--- src/rtl/rpc_resp_pkg.sv ---
// Shared types and constants for the RPC command responder.
// Optional page-crossing check is enabled by RPC_RESP_PAGE_CHECK_EN.
package rpc_resp_pkg;

  typedef enum logic [1:0] {
    IDLE,
    WRITE,
    READ
  } state_e;

  localparam int ReadFifoDepth  = 2;
  localparam int MemReadLatency = 1;

endpackage

--- src/rtl/rpc_resp_rd_fifo.sv ---
// Two-entry read return FIFO of {last, data}.
// Fall-through when empty so a returning word is visible the same cycle.
module rpc_resp_rd_fifo
  import rpc_resp_pkg::*;
#(
  parameter int Width = 256
) (
  input  logic             clk_i,
  input  logic             rst_i,
  input  logic             push_i,
  input  logic [Width-1:0] push_data_i,
  input  logic             push_last_i,
  input  logic             pop_i,
  output logic             valid_o,
  output logic [Width-1:0] data_o,
  output logic             last_o,
  output logic [1:0]       count_o
);

  logic [Width:0] mem_q [ReadFifoDepth];
  logic           wr_ptr_q;
  logic           rd_ptr_q;
  logic [1:0]     cnt_q;
  logic           empty;
  logic           store;
  logic           drop;

  assign empty   = (cnt_q == 2'd0);
  // A word pushed and popped while empty bypasses storage.
  assign store   = push_i & ~(empty & pop_i);
  assign drop    = pop_i & ~empty;
  assign valid_o = ~empty | push_i;
  assign count_o = cnt_q;

  assign {last_o, data_o} = empty ?
    {push_last_i, push_data_i} : mem_q[rd_ptr_q];

  always_ff @(posedge clk_i) begin
    if (store) begin
      mem_q[wr_ptr_q] <= {push_last_i, push_data_i};
    end
  end

  always_ff @(posedge clk_i or posedge rst_i) begin
    if (rst_i) begin
      wr_ptr_q <= 1'b0;
      rd_ptr_q <= 1'b0;
      cnt_q    <= 2'd0;
    end else begin
      if (store) wr_ptr_q <= ~wr_ptr_q;
      if (drop)  rd_ptr_q <= ~rd_ptr_q;
      cnt_q <= cnt_q + {1'b0, store} - {1'b0, drop};
    end
  end

endmodule

--- src/rtl/rpc_cmd_responder.sv ---
// Device-side command responder executing bursts on a fixed-latency SRAM.
// Define RPC_RESP_PAGE_CHECK_EN to enable the sticky page-crossing flag.
module rpc_cmd_responder
  import rpc_resp_pkg::*;
#(
  parameter int DramAddrWidth = 20,
  parameter int DramLenWidth  = 6,
  parameter int DramDataWidth = 256,
  parameter int MaskWidth     = 32,
  parameter int PageWords     = 64
) (
  input  logic                     clk_i,
  input  logic                     rst_i,
  input  logic                     cmd_valid_i,
  output logic                     cmd_ready_o,
  input  logic [DramAddrWidth-1:0] cmd_addr_i,
  input  logic [DramLenWidth-1:0]  cmd_len_i,
  input  logic                     cmd_is_write_i,
  input  logic [DramDataWidth-1:0] w_data_i,
  input  logic                     w_data_valid_i,
  output logic                     w_data_ready_o,
  input  logic [MaskWidth-1:0]     write_mask_i,
  output logic [DramDataWidth-1:0] r_data_o,
  output logic                     r_last_o,
  output logic                     r_data_valid_o,
  input  logic                     r_data_ready_i,
  output logic                     mem_req_o,
  output logic                     mem_we_o,
  output logic [DramAddrWidth-1:0] mem_addr_o,
  output logic [DramDataWidth-1:0] mem_wdata_o,
  output logic [MaskWidth-1:0]     mem_be_o,
  input  logic [DramDataWidth-1:0] mem_rdata_i,
  output logic                     page_err_o
);

  state_e                    state_q;
  state_e                    state_d;
  logic [DramAddrWidth-1:0]  addr_q;
  logic [DramLenWidth-1:0]   cnt_q;
  logic [MemReadLatency-1:0] infl_q;
  logic [MemReadLatency-1:0] infl_last_q;
  logic                      cmd_fire;
  logic                      wr_fire;
  logic                      rd_issue;
  logic                      last_beat;
  logic                      pop;
  logic [1:0]                fifo_cnt;
  logic [2:0]                rd_occ;

  assign cmd_fire  = cmd_valid_i & cmd_ready_o;
  assign last_beat = (cnt_q == '0);
  // Buffered plus in-flight words must never exceed the FIFO depth.
  assign rd_occ    = {1'b0, fifo_cnt} + 3'($countones(infl_q));

  always_ff @(posedge clk_i or posedge rst_i) begin
    if (rst_i) begin
      state_q     <= IDLE;
      addr_q      <= '0;
      cnt_q       <= '0;
      infl_q      <= '0;
      infl_last_q <= '0;
    end else begin
      state_q <= state_d;
      if (cmd_fire) begin
        addr_q <= cmd_addr_i;
        cnt_q  <= cmd_len_i;
      end else if (wr_fire || rd_issue) begin
        addr_q <= addr_q + 1'b1;
        cnt_q  <= cnt_q - 1'b1;
      end
      infl_q[0]      <= rd_issue;
      infl_last_q[0] <= rd_issue & last_beat;
      for (int i = 1; i < MemReadLatency; i++) begin
        infl_q[i]      <= infl_q[i-1];
        infl_last_q[i] <= infl_last_q[i-1];
      end
    end
  end

  always_comb begin
    state_d = state_q;
    unique case (state_q)
      IDLE: begin
        if (cmd_fire) state_d = cmd_is_write_i ? WRITE : READ;
      end
      WRITE: begin
        if (wr_fire && last_beat) state_d = IDLE;
      end
      READ: begin
        if (rd_issue && last_beat) state_d = IDLE;
      end
      default: state_d = IDLE;
    endcase
  end

  always_comb begin
    cmd_ready_o    = (state_q == IDLE);
    w_data_ready_o = (state_q == WRITE);
    wr_fire        = w_data_ready_o & w_data_valid_i;
    rd_issue       = (state_q == READ) &&
                     (rd_occ < 3'(ReadFifoDepth));
    mem_req_o      = wr_fire | rd_issue;
    mem_we_o       = wr_fire;
    mem_addr_o     = mem_req_o ? addr_q : '0;
    mem_wdata_o    = wr_fire ? w_data_i : '0;
    mem_be_o       = wr_fire ? ~write_mask_i : '0;
  end

  assign pop = r_data_valid_o & r_data_ready_i;

  rpc_resp_rd_fifo #(
    .Width(DramDataWidth)
  ) u_rd_fifo (
    .clk_i       (clk_i),
    .rst_i       (rst_i),
    .push_i      (infl_q[MemReadLatency-1]),
    .push_data_i (mem_rdata_i),
    .push_last_i (infl_last_q[MemReadLatency-1]),
    .pop_i       (pop),
    .valid_o     (r_data_valid_o),
    .data_o      (r_data_o),
    .last_o      (r_last_o),
    .count_o     (fifo_cnt)
  );

`ifdef RPC_RESP_PAGE_CHECK_EN
  localparam int PageBits = $clog2(PageWords);

  logic        page_err_q;
  logic [31:0] page_end;

  assign page_end = 32'(cmd_addr_i[PageBits-1:0]) + 32'(cmd_len_i);

  always_ff @(posedge clk_i or posedge rst_i) begin
    if (rst_i) begin
      page_err_q <= 1'b0;
    end else if (cmd_fire && page_end >= 32'(PageWords)) begin
      page_err_q <= 1'b1;
    end
  end

  assign page_err_o = page_err_q;
`else
  // Folds to constant 0 for any legal (power of two) PageWords.
  assign page_err_o = (PageWords < 1);
`endif

endmodule

--- config.mk ---
export PLATFORM = ihp-sg13g2
export DESIGN_NAME = rpc_cmd_responder
export DESIGN_NICKNAME = d
export VERILOG_FILES = /design/src/rtl/rpc_resp_pkg.sv /design/src/rtl/rpc_resp_rd_fifo.sv /design/src/rtl/rpc_cmd_responder.sv
export SDC_FILE = /design/constraint.sdc
export NUM_CORES = 1
export LEC_CHECK = 0
export BUFFER_PORTS_ARGS = -buffer_cell sg13g2_buf_2
export CAP_MARGIN = 20
export CELL_PAD_IN_SITES_DETAIL_PLACEMENT = 1
export CELL_PAD_IN_SITES_GLOBAL_PLACEMENT = 1
export CORE_MARGIN = 35
export CORE_UTILIZATION = 44
export DETAILED_ROUTE_END_ITERATION = 10
export MAX_ROUTING_LAYER = Metal4
export PLACE_DENSITY_LB_ADDON = 0.25
export SYNTH_ARGS = -nofsm -noshare
export SYNTH_HDL_FRONTEND = slang
export SYNTH_HIERARCHICAL = 1
export SYNTH_SLANG_ARGS = --single-unit
export TNS_END_PERCENT = 30
--- constraint.sdc ---
create_clock -name clk_i -period 3.5 [get_ports clk_i]
set_input_delay 0 -clock clk_i [delete_from_list [all_inputs] [get_ports clk_i]]
set_output_delay 0 -clock clk_i [all_outputs]
set_load 0.05 [all_outputs]
### Word-level counts from Yosys, hierarchy flattened

Memories as Yosys holds them, arrays and structs flattened.
Index checks and enable logic that the tools add are counted.
Widths: inputs -> output; s select.

* register bits after elaboration: 34
* latch bits: 0
* bits in writable memories: 514
* ROM bits: 0
* bits of input ports: 576
* output and inout port bits: 571
* logic and storage cells: 58
* memories: 1

Memory list
* u_rd_fifo.mem_q: depth 2, width 257, read ports 1, clocked after memory_dff 0, wr ports 1, line rpc_resp_rd_fifo.sv:20 `logic [Width:0] mem_q [ReadFifoDepth];`

* add/sub/neg operators: 5
* multipliers: 0
* divide/modulo/power cells: 0
* order comparisons: 1
* equality and inequality tests: 5
* shift operators: 0
* muxes and demuxes: 15
* bitwise operators: 14
* reduce and logical (&&, ||, !) cells: 9

Operators with widths (number)
* $mux 257: 1
* $mux 256: 1
* $mux 20: 3
* $mux 32: 1
* $not 32->32: 1
* $add 20x1->20 const B: 1
* $mux 6: 2
* $mux 2: 4
* $and 1x1->1: 7
* $logic_not 6->1: 1
* $pmux 2 s3: 1
* $sub 6x1->6 const B: 1
* $logic_not 2->1: 2
* $ne 2x1->1 const B: 2
* $not 1->1: 4
* $add 2x1->3: 1
* $logic_and 1x1->1: 3
* $lt 3x2->1 const B: 1
* $reduce_and 3->1: 1
* $add 2x1->2: 1
* $eq 2x1->1 const B: 1
* $eq 2x2->1 const B: 1
* $mux 1: 2
* $ne 2x2->1 const B: 1
* other kinds (4): 5

### Logic depth before layout (Yosys ltp)

Gate-level depths: netlist of the first run.

* depth in word-level cells: 9
* mapped depth: 13
* mapped depth without buffers: 6

### Hierarchy

Netlist of the first run, hierarchy kept.

Modules (own cells, without submodules)
* rpc_resp_rd_fifo: instances 1, cells an instance 2261, area each 45987.7 µm², seq. area each 25376.2 µm²
* rpc_cmd_responder: instances 1, cells an instance 563, area each 6352.2 µm², seq. area each 1469.7 µm²

### Worst setup path after synthesis of the first run

OpenSTA, ideal clock, no wires.

* path type: register to register
* start point: register u_rd_fifo.cnt_q[1], in the netlist u_rd_fifo/count_o[1]
* end point: memory u_rd_fifo/mem_q[1][146] (netlist name)
* library setup time: 0.122 ns
* data arrival time: 1.747 ns
* required time: 3.378 ns
* path slack: 1.631 ns
* cell stages (with the launch flop): 14
* buffers on the path: 8
* clock period less this slack: 1.869 ns
* path through: dfrbpq_1 > buf_4 > nor2_2 > buf_8 > buf_4 > buf_2 > nand2_1 > and2_1 > buf_2 > a21oi_2 > buf_4 > buf_8 > buf_8 > mux2_1

* longest elaborated chain between the ends: 9

RTL lines
* start, declared: line rpc_resp_rd_fifo.sv:23 `logic [1:0] cnt_q;`
* start signal, assigned: line rpc_resp_rd_fifo.sv:52 `cnt_q <= cnt_q + {1'b0, store} - {1'b0, drop};`
* $logic_not 2->1: line rpc_resp_rd_fifo.sv:28 `assign empty = (cnt_q == 2'd0);`
* $not 1->1: line rpc_resp_rd_fifo.sv:32 `assign valid_o = ~empty | push_i;`
* $or 1x1->1: line rpc_resp_rd_fifo.sv:32
* named net r_data_valid_o: line rpc_cmd_responder.sv:25 `output logic r_data_valid_o,`
* $and 1x1->1: line rpc_cmd_responder.sv:109 `assign pop = r_data_valid_o & r_data_ready_i;`
* named net pop: line rpc_cmd_responder.sv:46 `logic pop;`
* $and 1x1->1: line rpc_resp_rd_fifo.sv:30 `assign store = push_i & ~(empty & pop_i);`
* $not 1->1: line rpc_resp_rd_fifo.sv:30
* $and 1x1->1: line rpc_resp_rd_fifo.sv:30
* $mux 1: line rpc_resp_rd_fifo.sv:39 `if (store) begin`
* $mux 1 (not written as such): line rpc_resp_rd_fifo.sv:40 `mem_q[wr_ptr_q] <= {push_last_i, push_data_i};`
* end, declared: line rpc_resp_rd_fifo.sv:20

The timed path passes the listed nets, and every way through them passes these cells.

### Final worst setup path of the first run

* start point: register u_rd_fifo.cnt_q[1], in the netlist u_rd_fifo/count_o[1]
* end point: output r_data_o[181]

* longest elaborated chain between the ends: 2

RTL lines
* $logic_not 2->1: line rpc_resp_rd_fifo.sv:28
* $mux 257: line rpc_resp_rd_fifo.sv:35 `assign {last_o, data_o} = empty ?`
* end, declared: line rpc_cmd_responder.sv:23 `output logic [DramDataWidth-1:0] r_data_o,`

No other way between the ends.

==> results of run 1 <==
[synthesized netlist by cell type, drive strengths merged, types with 6 or more instances]
master,number
mux2,514
nand3,15
buf,231
nand4,9
nand3b,8
o21ai,280
and2,267
xor2,6
dfrbpq,548
nor2b,277
inv,16
nor2,46
nand2,288
a21oi,278
xnor2,14
[registers in the layout (all words and copies together) (netlist names)]
signal and count:
u_rd_fifo/count_o 2, state_q 2, infl_last_q 1, addr_q 20, infl_q 1, u_rd_fifo/mem_q 514, u_rd_fifo/rd_ptr_q 1, u_rd_fifo/wr_ptr_q 1
cnt_q 6
[per-layer routing]
layer   global-route usage, %  vias up  routed length, µm
Metal5                      -        -                  0
Metal1                      -    13766                  -
Metal4                  4.123        0              27070
Metal2                  46.03    15517             126800
Metal3                  24.61     1854              95340
[where the power goes]
part	switching [mW]	internal (mW)
combinational	10.3	5.60
clock	2.07	4.03
sequential	1.24	12.8
[cells in the final DEF, fill, tap and decap left out, types with 6 or more instances in the layout]
| master | instances |
|---|---|
| sg13g2_a21oi_1 | 275 |
| sg13g2_buf_16 | 97 |
| sg13g2_inv_1 | 15 |
| sg13g2_antennanp | 23 |
| sg13g2_nand4_1 | 9 |
| sg13g2_dfrbpq_1 | 548 |
| sg13g2_tiehi | 514 |
| sg13g2_nand2_1 | 288 |
| sg13g2_nor2_1 | 44 |
| sg13g2_dlygate4sd3_1 | 288 |
| sg13g2_and2_1 | 266 |
| sg13g2_nand3_1 | 15 |
| sg13g2_nand3b_1 | 8 |
| sg13g2_xor2_1 | 6 |
| sg13g2_nor2b_1 | 277 |
| sg13g2_mux2_1 | 514 |
| sg13g2_o21ai_1 | 280 |
| sg13g2_buf_2 | 1150 |
| sg13g2_xnor2_1 | 14 |
| sg13g2_buf_1 | 312 |
[how the worst min path moves through the flow]
stage,end,slack (ns),cells after the start
2_1_floorplan,state_q[1],0.08,1
3_3_place_gp,state_q[1],0.16,2
3_5_place_dp,addr_q[11],0.17,3
4_1_cts,addr_q[13],0.08,5
5_1_grt,addr_q[4],0.10,5
6_report,u_rd_fifo/rd_ptr_q,0.11,4
[through the flow]
step	hold WS, ns	setup slack, ns
floorplan	0.08133	1.631
global placement	0.1597	1.444
detailed placement	0.1681	1.333
CTS	0.07693	1.059
global route	0.1017	0.8080
finish	0.1149	1.010
[worst min-delay path: cells and delay by family]
family / cells / cell delay (ns)
buffers and inverters: 1 / 0.08
AOI/OAI and AO/OA: 1 / 0.08
xor gates and xnor gates: 1 / 0.06
and+or+nand+nor: 1 / 0.18
[kinds of logic after synthesis]
logic type                after synthesis  share of synthesized area [%]
xor gates and xnor gates               20                         0.5547
AOI/OAI and AO/OA                     563                          9.821
muxes                                 514                          17.82
and+or+nand+nor                       930                          15.17
other                                   2                        0.02773
DFF                                   548                          51.29
buffers and inverters                 247                          5.314
[cell type report]
| cell class | instances | share of cell area [%] |
|---|---|---|
| clock buffers | 97 | 5.842 |
| diodes | 23 | 0.1662 |
| inverters | 16 | 0.1229 |
| flip-flops and latches | 548 | 35.65 |
| clock inverters | 1 | 0.01446 |
| repair buffers | 1750 | 23.10 |
| multi-input cells | 2027 | 30.14 |
| tie cells | 515 | 4.963 |
==> metrics list, run 1 <==
- Run status: finished with violations
- The checks that failed: max-fanout violations.
- The completed layout was analyzed and its total power is 36.04 mW.
- Total I/O pin count: 1,147
* F_max: 401.6 MHz
- In this run the critical register-to-register path is launched from u_rd_fifo/count_o[1].
- Minimum clock period: 2.490 ns
* Quantity of hold-fixing buffers added after cts: 288
- Via count normalized by instance count: 6.256
- After global routing the overflow that remains totals 0.
* Fill cells: 7,489
- Overall die height: 414.9 µm
- Number of DRC violations after detailed routing: 0
* DRT Pass-1 Iters: 4
* Share of post-route cells with drive strength above 1: 25.35%
* Buffer cell driving the clock tree root: sg13g2_buf_16
- Setup repair after global routing left no endpoint under its margin.
* Endpoint class of the critical path: primary output
- TritonCTS clock tree: built
- The critical path is of the register to primary output type.
- Number of register bits inferred by synthesis: 548
- Ranked by total cell area, the synthesized netlist is headed by sg13g2_dfrbpq_1 (51%), sg13g2_mux2_1 (18%), sg13g2_o21ai_1 (4.9%).
- For this block, the routed nets add up to 249,200 µm of wire.
- Reg clk slew, reported paths: 0.03 ns
- From synthesis to final layout, the design area changed by 43.89%.
- Post-detailed-route count of antenna-violating nets: 0
- The floorplan step defined a die boundary enclosing 0.1721 mm².
- The worst hold path begins at r_data_ready_i.
- Pin count of the biggest net entering global routing: 17
- Critical Path Source Type: register
* Post-cts resize count: 0
- Core region area: 0.1172 mm²
- Number of distinct library cells after synthesis: 35
- By instance count, the cell type seen most on the critical path is sg13g2_buf_1.
- Average wire per cell in the routed design: 50.07 µm
- Clock Path Buffers: 3
* Register area: 0.02685 mm²
- The largest single stage delay on the critical path is 0.25 ns.
* Cell type of the slowest stage on the worst timing path: sg13g2_dfrbpq_1
* Proportion of synthesized chip area in sequential cells: 51.29%
- Post-placement cell area: 0.06607 mm²
- Measured along the x axis, the die boundary spans 414.9 µm.
- Core utilization of the finished layout: 64.23%
- Dividing total power by cell area gives a power density of 478.6 mW/mm².
- The number of global-route vias before repair was 30,866.
- The number of setup buffers added after CTS is 0.
* Number of cells on the critical path: 10
- Once the floorplan was initialized, standard cells occupied 44.64% of the core.
- Max-fanout violation count: 1
- Final #Nets: 5,520
- Number of input and output port buffers inserted: 1,145
* Synthesized area divided by synthesized cell count: 18.53 µm²
- The clock reaches the later pin of the worst-skew pair after 0.34 ns.
* Worst vdd ir: 21.14 mV
- During synthesis, Yosys emitted a total of 4 warnings.
- Family with the most delay on the worst path: buffers and inverters
* Slew at the pin closest to its max-slew limit: 0.4260 ns
* Top_reg_cell synth: sg13g2_dfrbpq_1
- The initial antenna violation count is 42.
- Synth top area share: 51.29%
- Global-route usage over all layers: 24.90%
- For this design the static power due to leakage is 2712 nW.
- Post-DP HPWL: 199,300 µm
* Synthesized area: 0.05234 mm²
- Number of max-cap violations: 0
- Final setup violating endpoints: 0
- Worst min-delay path class: input port to register
- Final Max Tran Viols: 0
- Counting every sink on the clock net gives 548.
- Critical path buffer and inverter count: 7
- Maximum clock skew at final layout: 0.01526 ns
- Global-route wire length before repair: 326,800 µm
- Synthesis handed over a netlist of 2,824 instances.
- Detailed-route via count: 31,137
- In this run the worst path has a maximum fanout of 8.
* R2r worst-path depth: 9
- The multi-input combinational cells in the finished layout cover a total of 0.02270 mm².
- RePlAce Congestion: 1.105
- Num CTS Buffers: 86
- Worst path cell trace: nor2_2 > buf_1 > buf_1 > buf_1 > buf_1 > buf_1 > buf_1 > nand2_1 > o21ai_1 > buf_2
- The worst register-to-register path ends at u_rd_fifo/mem_q[0][202].
* Final Cycle Share: 71.15%
- Row generation in the floorplan step produced 90 rows.
- Total count of hold-check failures in the final report: 0
* Setup total negative slack: 0 ns
- The clock tree synthesis step divided the H-tree into 4 levels.
- Final instance count without filler cells: 4,977
* End point of the critical path: r_data_o[181]
* Area of all placed cells without fillers: 0.07531 mm²
- After detailed placement, the design holds a cell count of 4,568.
- Across the placement rows, the number of tap cells is 0.
- Drt first-iter violations: 3,202
- STA puts the critical path data required time at 3.50 ns.
- Of all cell types, the one taking the most synthesized area is sg13g2_dfrbpq_1.
* Worst slew margin relative to its limit: 83.01%
- Tracing the worst setup path back leads to its startpoint at u_rd_fifo/count_o[1].
* Arrival time worst endpoint: 2.49 ns
* Minimum setup slack among reg-to-reg paths: 1.34 ns
No activity file was read; power rests on OpenSTA's default activity.
==> inputs of run 2 (changes only) <==
--- a/config.mk
+++ b/config.mk
@@ -5,12 +5,13 @@
 export SDC_FILE = /design/constraint.sdc
 export NUM_CORES = 1
 export LEC_CHECK = 0
+export ABC_AREA = 1
 export BUFFER_PORTS_ARGS = -buffer_cell sg13g2_buf_2
 export CAP_MARGIN = 20
 export CELL_PAD_IN_SITES_DETAIL_PLACEMENT = 1
 export CELL_PAD_IN_SITES_GLOBAL_PLACEMENT = 1
 export CORE_MARGIN = 35
-export CORE_UTILIZATION = 44
+export CORE_UTILIZATION = 39
 export DETAILED_ROUTE_END_ITERATION = 10
 export MAX_ROUTING_LAYER = Metal4
 export PLACE_DENSITY_LB_ADDON = 0.25
==> constraint.sdc (replaced) <==
create_clock -name clk_i -period 2.3 [get_ports clk_i]
set_input_delay 0 -clock clk_i [delete_from_list [all_inputs] [get_ports clk_i]]
set_output_delay 0 -clock clk_i [all_outputs]
set_load 0.05 [all_outputs]
==> run 2 against run 1 <==
The run still ends with max-fanout violations unresolved; flip-flop and latch count stayed put; worst setup slack worse by 0.81 ns; wire length is 8.3% lower; clock-buffer cell count stayed put; synthesized cell count is 21% higher; largest power group unchanged; cell area is 0.96% lower; clock skew is 0.0036 ns lower; die area is 9.7% higher; non-clock buffer count is 114 higher; via count is 4.3% higher; combinational power is 55% higher; critical path type unchanged; worst hold slack worse by 0.066 ns.
==> metrics list, run 2 <==
- Run status: finished with violations
- Failing checks: max-fanout violations
* Global-route usage over all layers: 20.74% (-4.2 points)
* Mux share of post-synthesis cell area: 0% (-18 points)
* Antenna violations before repair: 15 (-64%)
* Start-to-end type of the worst setup path: register to primary output
- The final wirelength is 228,600 µm (-8.3%).
- The largest registers in the layout are u_rd_fifo/mem_q: 514 flops, addr_q: 20 flops, cnt_q: 6 flops.
- The number of rows created at floorplan was 95 (+5.6%).
* F_max: 476.0 MHz
- The peak fanout along the critical path was 8 (unchanged).
- Die W: 434.6 µm (+4.7%)
- The clock skew after layout came to 0.01163 ns (-0.003638 ns).
* Total power draw: 54.55 mW (+51%)
- Proportion of synthesized chip area in sequential cells: 51.80% (+0.51 points)
- Length of routed Metal4 wiring: 7745 µm (-71%)
- Buffer cell driving the clock tree root: sg13g2_buf_16
- Compound-gate portion of the synthesized area: 19.97% (+10 points)
- Number of distinct library cells after synthesis: 27 (-23%)
* RePlAce Congestion: 0.9610 (-13%)
- Library cell with the highest instance count after synthesis: sg13g2_nand2_1
- Required time of the worst setup path: 2.30 ns (-1.20 ns)
- The number of clock buffers inserted by TritonCTS is 86 (unchanged).
- Final Cycle Share: 91.35%
* Leading cell type in the layout, fill and taps excluded: sg13g2_buf_2
- The worst setup path is captured at a primary output.
* Setup repair after global routing missed its margin: false
- Critical Path Source Type: register
- The area of the mapped netlist is 0.05184 mm² (-0.96%).
- Top_reg_cell synth: sg13g2_dfrbpq_1
- The count of port buffers added during placement came to 1,145 (unchanged).
* List of most frequent post-synthesis cells: sg13g2_nand2_1 (810), sg13g2_dfrbpq_1 (548), sg13g2_o21ai_1 (529)
- Htree depth: 4 (unchanged)
- The final setup slack of the worst path came to 0.1990 ns (-0.8109 ns).
* Final #Nets: 6,167 (+12%)
- Final setup violating endpoints: 0 (unchanged)
- The final global-route overflow total was 0 (unchanged).
* Clock Path Buffers: 3 (unchanged)
- The path class of the tightest hold or removal check is input port to register.
* Max-fanout violation count: 1 (unchanged)
- Drt first-iter violations: 2,273 (-29%)
- The number of global-route vias before repair was 33,637 (+9.0%).
* Total I/O pin count: 1,147 (unchanged)
- Flip-flop count of the largest register, all copies and words added: 514 (unchanged)
- Post-DP HPWL: 185,600 µm (-6.9%)
* Detailed-route via count: 32,488 (+4.3%)
* DRT Pass-1 Iters: 5 (+1)
* Overall die height: 434.6 µm (+4.7%)
- The number of setup buffers added after CTS came to 0 (unchanged).
- Average wire per cell in the routed design: 40.69 µm (-19%)
- Synthesis Warnings: 4 (unchanged)
- Commonest non-fill, non-tap cells in the layout: sg13g2_buf_2 (1,164), sg13g2_nand2_1 (809), sg13g2_dfrbpq_1 (548)
- Insertion delay to the later sink of the worst-skew pair: 0.34 ns (about the same)
- Cell Pwr Density: 731.3 mW/mm² (+53%)
- u_rd_fifo/mem_q holds more flip-flops than any other register.
- WHS: 0.04841 ns (-0.06646 ns)
- Setup total negative slack: 0 ns (unchanged)
- Total count of hold-check failures in the final report: 0 (unchanged)
* Combinational family with the most area after synthesis: compound AO/OA/AOI/OAI gates
* Minimum clock period: 2.101 ns
- The clock sink total is 548 (unchanged).
- Worst vdd ir: 35.04 mV (+66%)
- The DRC violation count after routing was 0 (unchanged).
* Detail Route Metal3 WL: 108,500 µm (+14%)
- Synth top area share: 51.80% (+0.51 points)
- The area of the core region was 0.1308 mm² (+12%).
- Share of post-route cells with drive strength above 1: 22.85% (-2.5 points)
- Number of max-cap violations: 0 (unchanged)
- The post-route Metal2 wirelength was 112,300 µm (-11%).
- The placed cell count was 5,217 (+14%).
- TritonCTS clock tree: built
- The signed area change from the synthesized netlist to the final layout came to 43.89% (about the same).
- The total of flip-flops plus latches after synthesis came to 548 (unchanged).
- The worst setup slack before clock tree synthesis came to 0.4039 ns (-0.9287 ns).
- Number of well taps: 0 (unchanged)
- Xor/xnor cell area share of the yosys netlist: 0.05601% (-0.50 points)
* Biggest area contributors in the synthesized netlist: sg13g2_dfrbpq_1 (52%), sg13g2_nand2_1 (11%), sg13g2_o21ai_1 (9.3%)
- sg13g2_dfrbpq_1 takes more of the synthesized area than any other cell.
* Final Max Tran Viols: 0 (unchanged)
- Slew at the pin closest to its max-slew limit: 0.3020 ns (-0.1240 ns)
- Final instance count without filler cells: 5,617 (+13%)
- The worst relative slew slack came to 87.96% (+4.9 points).
- Via count normalized by instance count: 5.784 (-7.5%)
* Arrival time worst endpoint: 2.10 ns (-0.39 ns)
* Global-route wire length before repair: 311,200 µm (-4.8%)
- The leakage power is 3461 nW (+28%).
* Fraction of the mapped netlist area in simple logic gates: 17.64% (+2.5 points)
- The synthesized netlist cell count came to 3,403 (+21%).
- The clock edge transition at the registers on the reported setup and hold paths came to 0.02 ns (about the same).
- Effective utilization at floorplan: 39.62% (-5.0 points)
- Post-detailed-route count of antenna-violating nets: 0 (unchanged)
- Total die area: 0.1889 mm² (+9.7%)
- Pin count of the biggest net entering global routing: 17 (unchanged)
- The synthesized area per cell was 15.23 µm² (-18%).
run 2: cell types whose count changed in the layout (fill, tap and decap cells not counted), sizes merged, moves of 15 or more:
cell	change
inv	+294
a22oi	+273
buf	+116
o21ai	+249
nor2b	-15
mux2	-514
nand2	+526
nor2	+25
and2	-267
run 2: final timing paths:
check | slack (ns) | to | start | depth (start not counted)
min reg2reg | 0.29 | u_rd_fifo/mem_q[0][2] | u_rd_fifo/mem_q[0][2] | 2
max in group asynchronous | 1.24 | cnt_q[3] | rst_i | 6
max reg2reg | 0.35 | addr_q[19] | addr_q[1] | 13
min | 0.05 | u_rd_fifo/rd_ptr_q | r_data_ready_i | 5
max | 0.20 | r_data_o[69] | u_rd_fifo/count_o[0] | 9
min in group asynchronous | 0.36 | addr_q[9] | rst_i | 3
run 2: through the flow:
stage	instance area (µm²)	util, %
global route	74580	57.01
global placement	65410	50.00
finish	74590	57.01
floorplan	55560	-
CTS	74490	56.94
detailed placement	65410	50.00
run 2: critical path: stages (launching register included):
cell and delay [ns]:
sg13g2_dfrbpq_1 0.21, sg13g2_nor2_2 0.15, sg13g2_buf_4 0.17, sg13g2_buf_1 0.19
sg13g2_buf_1 0.16, sg13g2_buf_1 0.18, sg13g2_buf_1 0.21, sg13g2_buf_1 0.19
sg13g2_a22oi_1 0.13, sg13g2_buf_2 0.17
run 2: metal layers:
| layer | up-vias | part of all wire, % | track usage, % |
|---|---|---|---|
| Metal5 | - | 0 | - |
| Metal4 | 0 | 3.4 | 0.4427 |
| Metal3 | 966 | 47 | 25.92 |
| Metal2 | 15965 | 49 | 34.65 |
| Metal1 | 15557 | - | - |
run 2: kinds of logic after synthesis:
group                     count (synthesis)
AOI/OAI and AO/OA                      1086
xor gates and xnor gates                  2
buffers and inverters                   587
DFF                                     548
other                                     2
and+or+nand+nor                        1178
run 2: repair_timing:
| item | in CTS | in global routing |
|---|---|---|
| hold endpoints to repair | 547 | 0 |
| hold buffers | 286 | 0 |
| setup endpoints to repair | 0 | 14 |
| gates resized for setup | 0 | 7 |
run 2: final cells by class:
| cell class | instances | area [µm²] |
|---|---|---|
| fill | 9128 | 56240 |
| antenna | 16 | 87.09 |
| inverter | 310 | 1691 |
| multi-input combinational | 2266 | 19540 |
| tie | 515 | 3738 |
| timing repair buffer | 1864 | 18280 |
| clock buffer | 97 | 4400 |
| sequential | 548 | 26850 |
| clock inverter | 1 | 10.89 |
run 2: power by group:
| part | total, mW | internal, mW | switching (mW) |
|---|---|---|---|
| logic | 24.7 | 6.61 | 18.1 |
| clock network | 9.23 | 6.12 | 3.11 |
| registers | 20.6 | 19.1 | 1.56 |
| total | 54.6 | 31.8 | 22.7 |
==> inputs of run 3 (changes only) <==
--- a/config.mk
+++ b/config.mk
@@ -14,7 +14,7 @@
 export CORE_UTILIZATION = 39
 export DETAILED_ROUTE_END_ITERATION = 10
 export MAX_ROUTING_LAYER = Metal4
-export PLACE_DENSITY_LB_ADDON = 0.25
+export PLACE_DENSITY_LB_ADDON = 0.1
 export SYNTH_ARGS = -nofsm -noshare
 export SYNTH_HDL_FRONTEND = slang
 export SYNTH_HIERARCHICAL = 1
==> run 3 against run 2 <==
The run still ends with max-fanout violations unresolved; wire length is 8.0% lower; sequential share of layout area down 0.057 points; clock-buffer cell count unchanged; critical path type unchanged; worst hold slack improved by 0.055 ns; total power fell by 0.97%.
==> metrics list, run 3 (synthesis gave the netlist of run 2 again) <==
* Final Cycle Share: 90.48% (-0.87 points)
* Effective utilization at floorplan: 39.62% (unchanged)
- The clock power share came to 17.0% (about the same).
- The hold violation total from the final report came to 0 (unchanged).
* Arrival time worst endpoint: 2.08 ns (-0.02 ns)
- Number of sinks handled by clock tree synthesis: 548 (unchanged)
- Pin count of the biggest net entering global routing: 17 (unchanged)
- STA classifies the critical path startpoint as a register.
* Minimum clock period: 2.081 ns (-0.02008 ns)
* Detailed-route via count: 30,960 (-4.7%)
- The total of endpoints with negative setup slack in the final report came to 0 (unchanged).
- The area of the core region is 0.1308 mm² (unchanged).
* Core utilization of the finished layout: 57.10% (+0.090 points)
* Insertion delay to the later sink of the worst-skew pair: 0.34 ns (about the same)
- Biggest register: u_rd_fifo/mem_q
* Num CTS Buffers: 86 (unchanged)
- TritonCTS clock tree: built
- The well-tap cell count came to 0 (unchanged).
- The worst setup slack before clock tree synthesis is 0.4104 ns (+0.006540 ns).
- Placed Cells incl. Taps: 5,222 (+0.096%)
- The power per cell area is 723.1 mW/mm² (-1.1%).
- The signal on the critical path passes through nor2_2 > buf_4 > buf_1 > buf_1 > buf_2 > buf_1 > buf_2 > a21oi_1 > a22oi_1 > buf_2.
* Total gr overflow: 0 (unchanged)
- The height of the die is 434.6 µm (unchanged).
- F_max: 480.5 MHz (+0.97%)
- The combinational share of power came to 45.0% (-0.2 points).
- Detailed Route WL: 210,400 µm (-8.0%)
- The total half-perimeter wirelength after legalization and detailed placement came to 175,600 µm (-5.4%).
- Cell internal pwr: 31.90 mW (+0.27%)
- Required time of the worst setup path: 2.30 ns (about the same)
* Htree depth: 4 (unchanged)
- The share of final-layout standard cells stronger than drive strength 1 is 23.31% (+0.46 points).
- Worst vdd ir: 18.53 mV (-47%)
- Buffer cell driving the clock tree root: sg13g2_buf_16
- Post-detailed-route count of antenna-violating nets: 0 (unchanged)
- Leading cell type in the layout, fill and taps excluded: sg13g2_buf_2
* Minimum setup slack among reg-to-reg paths: 0.34 ns (about the same)
* Reg clk slew, reported paths: 0.02 ns (about the same)
- STA classifies the critical path endpoint as a primary output.
* Number of max-cap violations: 0 (unchanged)
- The number of nets at the end of the flow is 6,173 (+0.097%).
- The final setup slack of the worst path was 0.2190 ns (+0.02008 ns).
- Largest registers in the final layout: u_rd_fifo/mem_q: 514 flops, addr_q: 20 flops, cnt_q: 6 flops
- The post-route non-filler standard cell count is 5,612 (-0.089%).
- The switching power as a share of total power is 40.94% (-0.73 points).
- The flow ran to the end, but the final reports show violations.
- Commonest non-fill, non-tap cells in the layout: sg13g2_buf_2 (1,187), sg13g2_nand2_1 (809), sg13g2_dfrbpq_1 (548)
* DRT Pass-1 Iters: 4 (-1)
- Average wire per cell in the routed design: 37.48 µm (-7.9%)
* Flip-flop count of the largest register, all copies and words added: 514 (unchanged)
- The slew at the pin closest to its max-slew limit is 0.3336 ns (+0.03160 ns).
- Static leakage: 3462 nW (about the same)
- Number of DRC violations after detailed routing: 0 (unchanged)
- Failing checks: max-fanout violations
- Vias in the first global route: 32,595 (-3.1%)
* Post-CTS setup buffers: 0 (unchanged)
* Worst slew margin relative to its limit: 86.70% (-1.3 points)
- The area of the die was 0.1889 mm² (unchanged).
- The count of port buffers added during placement came to 1,145 (unchanged).
* Critical-path maximum fanout: 8 (unchanged)
- The horizontal extent of the die is 434.6 µm (unchanged).
* Drt first-iter violations: 1,893 (-17%)
- Sw Pwr: 22.12 mW (-2.7%)
* RePlAce Congestion: 0.9520 (-0.94%)
- The number of ports placed on the die boundary came to 1,147 (unchanged).
- Portion of total power attributed to sequential cells: 38.1% (+0.3 points)
* Worst min-delay path class: input port to register
* Signed area change from the synthesized netlist to the final layout: 44.12%
- Max-fanout violation count: 1 (unchanged)
- The overall fraction of global-route tracks in use came to 19.13% (-1.6 points).
- Cell type of the slowest stage on the worst timing path: sg13g2_dfrbpq_1
- Via count normalized by instance count: 5.517 (-4.6%)
* Maximum clock skew at final layout: 0.01282 ns (+0.001197 ns)
- Setup total negative slack: 0 ns (unchanged)
- Crit path largest cell delay: 0.22 ns (about the same)
* Antenna violations before repair: 5 (-10)
* Clock Path Buffers: 3 (unchanged)
- Setup repair after global routing missed its margin: true
- Start-to-end type of the worst setup path: register to primary output
* Final Max Tran Viols: 0 (unchanged)
- The number of rows created at floorplan is 95 (unchanged).
- The first-pass GRT wire length is 289,300 µm (-7.0%).
-- run 3: changes by cell type in the layout (fill, tap and decap cells not counted) --
cell                  change
sg13g2_antennanp         -11
sg13g2_buf_2             +23
sg13g2_dlygate4sd3_1      +1
sg13g2_buf_8              +6
sg13g2_buf_4              -2
sg13g2_buf_1             -22
-- run 3: metal layers --
layer	wire [µm]	global-route usage [%]
Metal5	0	-
Metal3	99690	23.99
Metal2	106400	32.22
Metal4	4281	0.01744
-- run 3: stage by stage --
step | hold slack, ns | cell area [µm²] | total power [mW]
2_1_floorplan | 0.08154 | 55560 | 36.40
3_3_place_gp | 0.1585 | 65550 | 43.95
3_5_place_dp | 0.1586 | 65550 | 44.37
4_1_cts | 0.03285 | 74650 | 54.03
5_1_grt | 0.05936 | 74710 | 56.64
6_report | 0.1033 | 74710 | 54.02
-- run 3: timing repair --
item                                    4_1_cts  5_1_grt
hold buffers                                287        0
endpoints found under the setup margin        0       33
endpoints found under the hold margin       547        0
gates resized for setup                       0       13
-- run 3: final timing paths --
| check | startpoint | to | depth (start not counted) |
|---|---|---|---|
| setup reg to reg | addr_q[1] | addr_q[19] | 13 |
| max in group asynchronous | rst_i | addr_q[5] | 5 |
| setup / recovery | u_rd_fifo/count_o[0] | r_data_o[145] | 10 |
| hold reg to reg | u_rd_fifo/mem_q[1][146] | u_rd_fifo/mem_q[1][146] | 2 |
| hold / removal | cmd_valid_i | cnt_q[1] | 5 |
| min in group asynchronous | rst_i | addr_q[17] | 3 |
-- run 3: worst max-delay path: cells and delay by family, from the launching register on --
kind	cells	cell delay (ns)
buf+inv	7	1.19
compound gates	2	0.17
simple gates	1	0.16
flops	1	0.22
-- run 3: layout make-up --
| cell class | count | area, µm² |
|---|---|---|
| clock buffers | 97 | 4400 |
| multi-input cells | 2266 | 19540 |
| flip-flops and latches | 548 | 26850 |
| repair buffers | 1870 | 18460 |
| fillers | 9141 | 56120 |
| diodes | 5 | 27.22 |
| clock inverters | 1 | 10.89 |
| inverters | 310 | 1691 |
| tie cells | 515 | 3738 |
-- run 3: power by group through the flow --
stage	Sequential [mW]	Clock, mW	Combinational, mW
5_1_grt	20.9	9.60	26.2
3_3_place_gp	20.5	0	23.4
6_report	20.6	9.17	24.3
4_1_cts	20.5	9.25	24.2
2_1_floorplan	20.1	0	16.3
3_5_place_dp	20.6	0	23.8
